File: config.mk
export PLATFORM = ihp-sg13g2
export DESIGN_NAME = ddr3_sim_cmd_fifo
export DESIGN_NICKNAME = d
export VERILOG_FILES = /design/src/rtl/ddr3_sim_pkg.sv /design/src/rtl/ddr3_sim_cmd_fifo.sv
export SDC_FILE = /design/constraint.sdc
export NUM_CORES = 1
export LEC_CHECK = 0
export BUFFER_PORTS_ARGS = -buffer_cell sg13g2_buf_4
export CAP_MARGIN = 20
export CORE_ASPECT_RATIO = 1.25
export CORE_MARGIN = 20
export CORE_UTILIZATION = 58
export DETAILED_ROUTE_END_ITERATION = 12
export PLACE_DENSITY = 0.92
export SYNTH_ARGS = -nofsm -noshare
export SYNTH_HDL_FRONTEND = slang
export SYNTH_SLANG_ARGS = --single-unit
File: constraint.sdc
create_clock -name clk -period 1.6 [get_ports clk]
set_input_delay 0 -clock clk [delete_from_list [all_inputs] [get_ports clk]]
set_output_delay 0 -clock clk [all_outputs]
set_load 0.1 [all_outputs]
File: src/rtl/ddr3_sim_pkg.sv
// Shared types and constants for the DDR3 Avalon-MM memory model.
// The command struct uses upper-bound widths so one type serves any ADDR_W/SIZE_W.
package ddr3_sim_pkg;

    localparam int unsigned DEF_DATA_W       = 128;
    localparam int unsigned DEF_ADDR_W       = 26;
    localparam int unsigned DEF_SIZE_W       = 3;
    localparam int unsigned DEF_MEM_AW       = 10;
    localparam int unsigned DEF_READ_LATENCY = 4;
    localparam int unsigned DEF_CMD_DEPTH    = 4;
    localparam logic [15:0] DEF_LFSR_SEED    = 16'hACE1;

    // Upper bounds on ADDR_W and SIZE_W carried through the command queue.
    localparam int unsigned CMD_ADDR_W = 32;
    localparam int unsigned CMD_SIZE_W = 8;

    // Galois form of x^16 + x^14 + x^13 + x^11 + 1.
    localparam logic [15:0] LFSR_TAPS = 16'hB400;

    typedef struct packed {
        logic [CMD_ADDR_W-1:0] addr;
        logic [CMD_SIZE_W-1:0] size;
    } rd_cmd_t;

    typedef enum logic [0:0] {WrIdle, WrBurst} wr_state_e;

    function automatic logic [15:0] lfsr_next(input logic [15:0] state);
        return {1'b0, state[15:1]} ^ (state[0] ? LFSR_TAPS : 16'h0000);
    endfunction

endpackage

File: src/rtl/ddr3_sim_cmd_fifo.sv
// Synchronous show-ahead FIFO of read commands with full/empty flags.
module ddr3_sim_cmd_fifo
    import ddr3_sim_pkg::*;
#(
    parameter int unsigned DEPTH = DEF_CMD_DEPTH
) (
    input  logic    clk,
    input  logic    reset_n,
    input  logic    push,
    input  rd_cmd_t push_cmd,
    input  logic    pop,
    output rd_cmd_t pop_cmd,
    output logic    full,
    output logic    empty
);

    localparam int unsigned PW = $clog2(DEPTH);

    rd_cmd_t     slots [DEPTH];
    logic [PW:0] wr_ptr_q;
    logic [PW:0] rd_ptr_q;

    // Extra pointer bit distinguishes full from empty.
    assign empty   = (wr_ptr_q == rd_ptr_q);
    assign full    = (wr_ptr_q[PW] != rd_ptr_q[PW]) && (wr_ptr_q[PW-1:0] == rd_ptr_q[PW-1:0]);
    assign pop_cmd = slots[rd_ptr_q[PW-1:0]];

    always_ff @(posedge clk) begin
        if (!reset_n) begin
            wr_ptr_q <= '0;
            rd_ptr_q <= '0;
        end else begin
            if (push && !full) begin
                wr_ptr_q <= wr_ptr_q + 1'b1;
            end
            if (pop && !empty) begin
                rd_ptr_q <= rd_ptr_q + 1'b1;
            end
        end
    end

    always_ff @(posedge clk) begin
        if (reset_n && push && !full) begin
            slots[wr_ptr_q[PW-1:0]] <= push_cmd;
        end
    end

endmodule

==> results of run 1 <==
==> area by class of cell <==
class | instances | area (sq um)
Inverter | 5 | 27.22
Clock inverter | 8 | 43.55
Fill cell | 711 | 4456
Multi-Input combinational cell | 240 | 4877
Clock buffer | 49 | 1504
Sequential cell | 168 | 8232
Tie cell | 168 | 1219
Timing Repair Buffer | 171 | 2313
==> logic make-up after synthesis <==
group / after synthesis
flops: 168
mux: 200
buf+inv: 37
simple gates: 21
xor+xnor: 5
compound gates: 14
other cells: 1
==> state kept, by name, indices dropped and copies added (netlist names), named ones only <==
signal and cells:
rd_ptr_q 3, slots 160, wr_ptr_q 3
==> metrics by stage <==
stage	area, sq um	worst slack [ps]	total power, mW	hold slack [ps]	util
6_report	18220	105.1	14.51	215.2	0.8035
3_5_place_dp	15960	222.4	10.07	205.9	0.7041
4_1_cts	18210	66.98	14.51	195.7	0.8034
2_1_floorplan	14800	196.7	9.359	129.1	-
3_3_place_gp	15960	264.3	9.975	205.0	0.7041
5_1_grt	18220	27.48	14.92	194.7	0.8035
==> report_power, final <==
group          switching (mW)  internal, mW
registers               0.369          6.92
clock network            1.39          2.98
logic                    1.63          1.22
total                    3.39          11.1
==> cells in the mapped netlist <==
library cell	count
sg13g2_nor3_1	3
sg13g2_or3_1	3
sg13g2_xor2_1	3
sg13g2_mux4_1	40
sg13g2_buf_4	4
sg13g2_and3_1	1
sg13g2_buf_2	8
sg13g2_a21oi_1	9
sg13g2_nand3_1	3
sg13g2_nor3_2	1
sg13g2_or3_2	3
sg13g2_o21ai_1	5
sg13g2_buf_1	12
sg13g2_or4_2	1
sg13g2_nand2_1	4
sg13g2_nor4_1	1
sg13g2_dfrbpq_1	168
sg13g2_tiehi	1
sg13g2_nor4_2	1
sg13g2_buf_16	2
sg13g2_inv_1	5
sg13g2_buf_8	6
sg13g2_mux2_1	160
sg13g2_xnor2_1	2
==> worst min path at each step <==
stage,from,end,cells past startpoint
after floorplan,push_cmd[0],slots[0][0],1
after global placement,push_cmd[8],slots[2][8],2
after detailed placement,push_cmd[32],slots[2][32],2
after CTS,push_cmd[35],slots[0][35],3
after global routing,push_cmd[22],slots[1][22],3
final,push_cmd[22],slots[1][22],3
==> metal layers <==
layer | track usage | vias to the layer above | wire length, microns
Metal1 | - | 2395 | -
Metal2 | 0.2449 | 2205 | 14360
Metal4 | 0.0001205 | 0 | 354
Metal5 | 0 | - | 0
Metal3 | 0.1356 | 58 | 10410
==> critical path: cells and delay by family (launching register included) <==
family                 cells  cell delay (ps)
flip-flops                 1              270
buffers and inverters      3              550
multiplexers               1              290
==> repair_timing <==
item / CTS / global route
setup endpoints to repair: 7 / 2
hold endpoints to repair: 168 / 0
hold buffers: 43 / 0
resized for setup: 1 / 1
pin swaps: 0 / 0
==> results, run 1 <==
- Buffers inserted during clock tree synthesis total 49.
- The most common cell after layout, fill and taps aside is sg13g2_tiehi.
- The clock tree from TritonCTS is done.
- The worst setup path is captured at a primary output.
- During I/O placement, the number of pins put on the boundary was 86.
- Across all register-to-register paths, the minimum setup slack is 170 ps.
- The startpoint class of the critical path is a flop.
- Setup repair after global routing left no endpoint under its margin.
- The weighted congestion reported at the end of routability-driven placement is 0.5192.
- In this design, the critical path's most frequently occurring cell is sg13g2_buf_4.
- Clock latency on the worst-skew pair, taken at its later pin, is 370 ps.
- For this run, the register share of the synthesized area comes to 0.6059.
- The clock passes through at most 3 buffers.
- Entering global routing, the biggest net connects 17 pins.
- After the last flow step, the layout net total stands at 847.
- The peak supply drop is 19.13 mV.
- Buffers placed on the I/O ports in this run total 85.
- Counting tap cells, the placed design contains a total of 709 instances.
- In this run the clock root is driven by a sg13g2_buf_8.
- The area fraction of the dominant cell type after synthesis is 0.6059.
- For this block, the via count after detailed routing is 4658.
- The delay of the slowest critical-path stage is 290 ps.
- The die covers 37340 sq um.
- The slowest stage of the critical path is the sg13g2_mux4_1 cell.
- The initial utilization of the core area, before any placement, comes to 0.5992.
- The global-route wire length before repair is 38.52 mm.
- The timing-limited maximum frequency is 669.0 MHz.
- Dividing the final minimum period by the clock period gives 0.9343.
- The number of global-route vias before repair is 5180.
- The flow ran to the end, but the final reports show violations.
- Of the total synthesized cell area, the portion taken by AND, OR, NAND and NOR gates is 0.01790.
- By startpoint and endpoint, the worst setup path is classified as reg -> out.
- The reg-to-reg startpoint is rd_ptr_q[0].
- The iteration-0 DRC count of the detailed router is 216.
- Leaving out fill and tap cells, the most frequent cells in the layout are sg13g2_tiehi, sg13g2_dfrbpq_1, sg13g2_mux2_1, sg13g2_buf_4, sg13g2_dlygate4sd3_1.
- The worst pin sits at a relative slew slack of 0.8739.
- The width of the chip is 176.9 microns.
- Dividing the detail-routed wire length by the instance count gives 31.05 microns.
- The number of antenna violations at the first check in global routing is 0.
- Once layout is complete, the cells apart from fillers number 809.
- For this run, the number of Yosys warnings is 1.
- The flip-flop and latch count after synthesis is 168.
- For the worst setup path, the data arrival time is 1490 ps.
- The antenna violation net count after detailed routing is 0.
- Between clock sinks in the finished design, the worst skew comes to 7.531 ps.
- Setup violations remaining at the end of the flow were counted as 0.
- Along the worst path, the maximum fanout reaches 8.
- The number of antenna repair diodes is 0.
- Averaged over all synthesized cells, the footprint is 30.46 sq um.
- The max-fanout violation count was 1.
- The count of buffers added by post-CTS timing repair for setup is 0.
- The final critical path time including I/O delays and setup is 1495 ps.
- The leakage power is 460.3 nW.
- The ratio of cells with drive above 1 in the final layout is 0.2027.
- In this run the core area contains 44 standard-cell rows.
- The power density of the placed cells is 796.3 nW/um^2.
- The number of slew-limit violations in the final report is 0.
- The count of max-cap constraint violations is 0.
- The first TritonRoute pass finished after 7 iterations.
- For the worst setup path, the data required time is 1600 ps.
- Summed over all instances, the cell type with the most area after synthesis is sg13g2_dfrbpq_1.
- The die height is 211.1 microns.
- The tightest min-delay check is of the in -> reg type.
- For the final routed database, the setup TNS stands at 0 ps.
- The slew at the pin closest to its max-slew limit is 316.1 ps.
- The number of clock sinks seen by CTS is 168.
- Relative to the synthesized area, the layout overhead comes to 34.10%.
- The post-CTS clock slew at the launch and capture registers of the worst setup and hold paths is 30 ps.
- The worst register-to-register path ends at slots[0][35].
- Walking the worst path, the cells encountered are buf_4 > buf_2 > mux4_1 > buf_4.
- The post-route DRC violation count is 0.
- The number of vias per cell is 5.758.
- The timing endpoint of the critical path is pop_cmd[7].
- By area, the combinational part of the netlist is dominated by multiplexers.
- The post-synthesis xor/xnor area fraction is 0.005343.
- The area fraction in compound gates after synthesis was 0.009350.
- The count of cells along the worst register-to-register path is 6.
- The cell area that synthesis handed to floorplanning was 13580 sq um.
- The share of cell area taken by muxes after synthesis is 0.3259.
- The hold violation count in the final report is 0.
- The gate count after technology mapping is 446.
- The total global-route track usage is 0.09208.
- Once detailed placement completed, the half-perimeter wirelength came to 17.28 mm.
- Summed over all layers, the routed wires come to 25.12 mm.
- The number of well taps is 0.
- The maximum level of the CTS H-tree is 5.
- The checks that failed: max-fanout violations.
- For this run the aggregate overflow at the end of global routing stands at 0.
- The core region is 22670 sq um.
- By area the synthesized netlist is led by sg13g2_dfrbpq_1, sg13g2_mux2_1, sg13g2_mux4_1, sg13g2_buf_8, sg13g2_buf_16.
- The synthesized netlist contains 24 unique library cells.
Power figures use the tool's default switching activity.
==> run 2, diff against run 1 <==
- clock period: 1.6 -> 1.5 ns (I/O delays scaled with it)
==> run 2 against run 1 <==
The flow still finishes with violations (max-fanout violations); worst setup slack worse by 8.4 ps; flip-flop and latch count is the same; cell area up 0.64%; combinational power increased by 7%; register-to-register slack got worse by 40 ps.
==> results, run 2 (synthesis gave the netlist of run 1 again) <==
- In this run the horizontal extent of the chip is 176.9 microns.
- The number of well taps is 0.
- The number of flip-flops under the largest register name is 160.
- The number of slew-limit violations in the final report is 0.
- The final clock period utilization by the worst path is 0.9355.
- The number of placement rows is 44.
- The longest clock path from root to sink contains 3 buffers.
- The largest single stage delay on the critical path is 270 ps.
- The path class of the tightest hold or removal check is in -> reg.
- The timing-limited maximum frequency is 712.6 MHz.
- The sum of routed wire length over all layers is 24.63 mm.
- The number of clock sinks seen by CTS is 168.
- The worst register-to-register path ends at slots[0][4].
- Leaving out fill and tap cells, the most frequent cells in the layout are sg13g2_tiehi, sg13g2_dfrbpq_1, sg13g2_mux2_1, sg13g2_buf_4, sg13g2_dlygate4sd3_1.
- The reg-to-reg startpoint is rd_ptr_q[0].
- The minimum setup slack after placement is 137.9 ps.
- The final core utilization is 0.8086.
- The power density of the placed cells is 842.5 nW/um^2.
- The startpoint identified for the worst hold timing path is push_cmd[5].
- After detailed routing, the Metal4 layer carries 601 microns of wire.
- The number of antenna violations at the first check in global routing is 0.
- Setup violations remaining at the end of the flow were counted as 0.
- The detailed router put a total of 14.04 mm of wire on Metal2.
- The area of the placeable core is 22670 sq um.
- The family with the most delay on the worst path is buffers and inverters.
- The pin count of the biggest net entering global routing is 17.
- Together, buffers and inverters on the worst path number 3.
- The post-CTS clock slew at the launch and capture registers of the worst setup and hold paths is 30 ps.
- The die height is 211.1 microns.
- The die covers 37340 sq um.
- The final reports fail on max-fanout violations.
- The first routing iteration left 223 violations.
- The count of cells along the worst register-to-register path is 6.
- After detailed routing, the average wire length per cell comes to 30.22 microns.
- The HPWL after detailed placement is 17.05 mm.
- For flop-to-flop paths, the worst setup slack is 130 ps.
- The number of iterations in the first detailed-routing pass is 4.
- The sum of negative setup slack is 0 ps.
- The tool flagged a number of max-cap violations equal to 0.
- TritonCTS built the clock tree.
- For hold timing, the worst endpoint is slots[2][5].
- The first global-routing pass estimated 38.52 mm of wire.
- Input and output buffers added on the ports amount to 85.
- The number of antenna repair diodes is 0.
- In the post-route analysis, the smallest setup slack over all paths is 96.76 ps.
- The weighted congestion reported at the end of routability-driven placement is 0.5275.
- The most common cell after layout, fill and taps aside is sg13g2_tiehi.
- The cell that appears most often on the critical path is sg13g2_buf_2.
- The hold violation count in the final report is 0.
- The effective utilization at floorplan is 0.5992.
- Of the cells placed in the final design, the portion with a size suffix greater than 1 is 0.2061.
- The net count of the finished layout is 853.
- The highest net fanout along the worst path is 7.
- The relative max-transition margin is 0.8909.
- Once detail routing completed, the nets flagged for antenna violations numbered 0.
- For this run, design rule violations remaining after detail routing come to 0.
- After detailed routing, the Metal3 layer carries 9.993 mm of wire.
- The total congestion overflow after global routing is 0.
- After layout, the minimum clock period comes to 1403 ps.
- The instance count along the most critical hold path is 3.
- For the final database, setup skew stands at 6.811 ps.
- Across every metal layer, demand over resource in global routing totals 0.09102.
- For the worst setup path, the data required time is 1500 ps.
- The tree is rooted in a sg13g2_buf_8.
- The number of global-route vias before repair was 5265.
- Dividing the detail-routed via count by the number of cells gives 5.679.
- The run finished, with violations left.
- For this block, the via count after detailed routing is 4628.
- From synthesis to final layout, the design area changed by 34.95%.
- The data arrival at the endpoint of the critical path is 1400 ps.
- The max-fanout violation count is 1.
- For the pin with the worst max-slew slack, the measured transition is 273.6 ps.
- The number of buffers created by CTS is 49.
- The kind of end point of the critical path is a primary output.
- The critical path's slowest cell is sg13g2_mux4_1.
- Setup repair after global routing left no endpoint under its margin.
- The critical path is of the reg -> out type.
- The maximum level of the CTS H-tree is 5.
- The worst setup path is launched from a flop.
- For this design the top-level I/O count stands at 86.
- In this run the static leakage power is 458.7 nW.
- Walking the worst path, the cells encountered are buf_2 > buf_2 > mux4_1 > buf_4.
- The peak supply drop is 7.592 mV.
- For the worst-skew pair, the clock arrives at the later sink with an insertion delay of 370 ps.
-- run 2: changes by cell type in the layout (fill, tap and decap cells not counted), sizes merged --
cell  change
buf       +6
-- run 2: cell type report --
| type | instances | area (sq um) |
|---|---|---|
| Tie cell | 168 | 1219 |
| Multi-Input combinational cell | 240 | 4877 |
| Clock inverter | 8 | 43.55 |
| Inverter | 5 | 27.22 |
| Fill cell | 679 | 4340 |
| Timing Repair Buffer | 177 | 2429 |
| Clock buffer | 49 | 1504 |
| Sequential cell | 168 | 8232 |
-- run 2: per-layer routing --
| metal | up-vias | GRT usage | part of all wire |
|---|---|---|---|
| Metal4 | 0 | 0.0006026 | 0.024 |
| Metal3 | 83 | 0.1329 | 0.41 |
| Metal2 | 2136 | 0.2431 | 0.57 |
| Metal5 | - | 0 | 0 |
| Metal1 | 2409 | - | - |
-- run 2: worst min-delay path: stages --
cell and delay (ps):
sg13g2_dlygate4sd3_1 360, sg13g2_buf_4 80, sg13g2_mux2_1 100
-- run 2: how the worst max path moves through the flow --
stage / startpoint / to / slack [ps] / cells after the start
2_1_floorplan: wr_ptr_q[0] / flop / 100 / 5
3_3_place_gp: rd_ptr_q[0] / slots[1][35] / 200 / 5
3_5_place_dp: rd_ptr_q[0] / slots[0][4] / 140 / 6
4_1_cts: flop / pop_cmd[11] / 50 / 4
5_1_grt: flop / pop_cmd[17] / 10 / 4
6_report: flop / pop_cmd[17] / 100 / 4
-- run 2: where the power goes --
group | total [mW] | internal [mW] | switching [mW]
Sequential | 7.77 | 7.38 | 0.385
Clock | 4.64 | 3.18 | 1.46
Combinational | 3.04 | 1.31 | 1.73
-- run 2: through the flow --
stage | hold slack, ps | cells | power [mW] | instance area, sq um
6_report | 218.7 | 815 | 15.45 | 18330
5_1_grt | 197.8 | 815 | 15.89 | 18330
4_1_cts | 189.4 | 815 | 15.46 | 18330
3_5_place_dp | 208.6 | 715 | 10.74 | 16080
3_3_place_gp | 206.2 | 715 | 10.65 | 16080
2_1_floorplan | 129.1 | 613 | 9.983 | 14800
-- run 2: what timing repair did --
item                                    4_1_cts  5_1_grt
hold endpoints to repair                    168        0
hold buffers                                 43        0
endpoints found under the setup margin       18        4
setup buffers                                 0        0
resized for setup                             2        2
==> run 3, diff against run 2 <==
- CAP_MARGIN: 20 -> unset
- CORE_UTILIZATION: 58 -> 62
- PLACE_DENSITY: 0.92 -> 0.95
- clock period: 1.5 -> 1.82 ns (I/O delays scaled with it)
==> run 3 against run 2 <==
The flow still finishes with violations (max-fanout violations); total power fell by 17%; die area fell by 5.1%; register-to-register slack improved by 210 ps; clock power fell by 17%; clock skew rose by 10 ps; largest power group unchanged.
==> results, run 3 (synthesis gave the netlist of run 1 again) <==
- The clock tree from TritonCTS is done.
- The number of placement rows is 43.
- The clock skew after layout is 17.15 ps.
- The sum of routed wire length over all layers is 26.90 mm.
- Setup violations remaining at the end of the flow were counted as 0.
- The number of clock sinks seen by CTS is 168.
- The hold violation count in the final report was 0.
- Together, buffers and inverters on the worst path number 2.
- The detailed router put a total of 15.99 mm of wire on Metal2.
- The reg-to-reg startpoint is wr_ptr_q[1].
- The startpoint class of the critical path is a flop.
- The number of well taps is 0.
- The worst hold path belongs to the class in -> reg.
- Before CTS, the worst setup slack after placement is 378.5 ps.
- The peak supply drop is 7.900 mV.
- The required time reported for the critical path endpoint is 1820 ps.
- The power density of the placed cells is 704.5 nW/um^2.
- The setup check on the worst reg-to-reg path leaves a slack of 340 ps.
- The pin count of the biggest net entering global routing is 17.
- The number of placed I/O pins is 86.
- The total global-route track usage is 0.1046.
- The signal on the critical path passes through buf_1 > mux4_1 > buf_4.
- The maximum level of the CTS H-tree is 5.
- The buffer cell driving the clock tree root is sg13g2_buf_8.
- The highest net fanout along the worst path is 8.
- Counting along the longest clock path gives a buffer depth of 3.
- In the final layout, the share of cells above drive strength 1 is 0.1842.
- The delay of the slowest critical-path stage is 360 ps.
- Signal routing reaches up to Metal4.
- The final reports fail on max-fanout violations.
- The count of instances resized after the clock tree is built is 0.
- The final net count is 847.
- The routed via count is 4824.
- Routability-driven placement finished with a final weighted congestion of 0.5133.
- The HPWL after detailed placement is 17.61 mm.
- The width of the chip is 172.4 microns.
- The count of max-cap constraint violations is 0.
- The area of the placeable core is 21460 sq um.
- After clock tree synthesis, the clock-pin slew on the worst setup and hold paths is 30 ps.
- The register with the most flip-flops in the layout has 160 of them.
- The top cell types in the final layout, fill and taps aside, are sg13g2_dfrbpq_1, sg13g2_tiehi, sg13g2_mux2_1, sg13g2_buf_4, sg13g2_dlygate4sd3_1.
- For hold timing, the worst endpoint is slots[1][36].
- The slowest stage of the critical path is the sg13g2_dfrbpq_1 cell.
- The number of global-route vias before repair is 5314.
- The iteration-0 DRC count of the detailed router is 328.
- Measured in cells, the most critical reg-to-reg path has a length of 6.
- The number of slew-limit violations in the final report is 0.
- The hold path startpoint is push_cmd[36].
- The family with the most delay on the worst path is buffers and inverters.
- In the finished design, the share of the clock period the worst path needs comes to 0.8572.
- After detailed routing, the Metal4 layer carries 950 microns of wire.
- For this run the aggregate overflow at the end of global routing stands at 0.
- The data arrival at the endpoint of the critical path is 1560 ps.
- The die covers 35430 sq um.
- The worst hold margin is 209.6 ps.
- The number of buffer cells added on primary ports is 85.
- The wire length per cell is 33.25 microns.
- The number of buffers created by CTS is 49.
- The first global-routing pass estimated 40.83 mm of wire.
- From bottom edge to top edge, the die measures 205.5 microns.
- The max-fanout violation count was 1.
- The slew at the pin closest to its max-slew limit is 311.9 ps.
- The sum of negative setup slack is 0 ps.
- Setup repair after global routing left no endpoint under its margin.
- Derived from the worst setup path, the maximum achievable clock frequency is 641.0 MHz.
- Detailed routing placed a total of 9.959 mm of wire on Metal3.
- The effective utilization at floorplan is 0.6332.
- The run finished, with violations left.
- The post-route DRC violation count is 0.
- The antenna violation net count after detailed routing is 0.
- The post-synthesis to final-layout area growth is 33.93%.
- The number of antenna diodes in the final layout is 0.
- Counting instances, the worst hold path has a depth of 3.
- After detailed routing, the number of vias per cell comes to 5.963.
- The final critical path time including I/O delays and setup is 1560 ps.
- Measured against its own limit, the worst slew margin works out to 0.8756.
- For the worst-skew pair, the clock arrives at the later sink with an insertion delay of 380 ps.
- The first TritonRoute pass finished after 4 iterations.
- The worst register-to-register path ends at slots[0][37].
- The kind of end point of the critical path is a primary output.
- The number of antenna violations at the first check in global routing came to 0.
- The analysis attributes to cell leakage a power of 391.2 nW.
- The critical path is of the reg -> out type.
- Once routing completed, OpenROAD measured the worst setup slack at 259.9 ps.
-- run 3: cell types whose count changed in the layout (fill, tap and decap cells not counted), sizes merged --
cell,before,now
buf,183,177
-- run 3: worst max path at each step --
stage / slack (ps) / end / cells past startpoint
6_report: 260 / pop_cmd[24] / 3
5_1_grt: 190 / pop_cmd[24] / 3
2_1_floorplan: 420 / flop / 5
4_1_cts: 230 / pop_cmd[24] / 3
3_5_place_dp: 380 / slots[2][11] / 6
3_3_place_gp: 460 / slots[2][16] / 6
-- run 3: worst register-to-register path: stages (launching register included) --
cell and delay [ps]:
sg13g2_dfrbpq_1 280, sg13g2_xnor2_1 140, sg13g2_and3_1 160, sg13g2_nor4_2 200
sg13g2_buf_8 140, sg13g2_buf_1 220, sg13g2_mux2_1 230
-- run 3: final cells by class --
cell class              instances  area (sq um)
flip-flops and latches        168          8230
clock buffers                  49          1504
fillers                       581          3262
multi-input cells             240          4877
repair buffers                171          2292
inverters                       5         27.22
tie cells                     168          1219
clock inverters                 8         43.55
-- run 3: routing by layer --
layer   GRT usage  up-vias
Metal1          -     2398
Metal2     0.2942     2304
Metal3     0.1393      122
Metal4   0.001524        0
Metal5          0        -
-- run 3: repair_timing --
action                                  CTS  global route
hold endpoints to repair                168             0
setup buffers                             0             0
hold buffers                             43             0
endpoints found under the setup margin    0             0
-- run 3: power breakdown --
part           switching, mW  internal (mW)
clock                   1.24           2.62
sequential             0.347           6.08
combinational           1.45           1.08
-- run 3: stage by stage --
stage / cells / power, mW / instance area, sq um / util
after floorplan: 613 / 8.228 / 14800 / -
after global placement: 709 / 8.759 / 15940 / 0.7431
after detailed placement: 709 / 8.864 / 15940 / 0.7431
after CTS: 809 / 12.77 / 18190 / 0.8479
after global routing: 809 / 13.16 / 18190 / 0.8479
final: 809 / 12.82 / 18190 / 0.8479
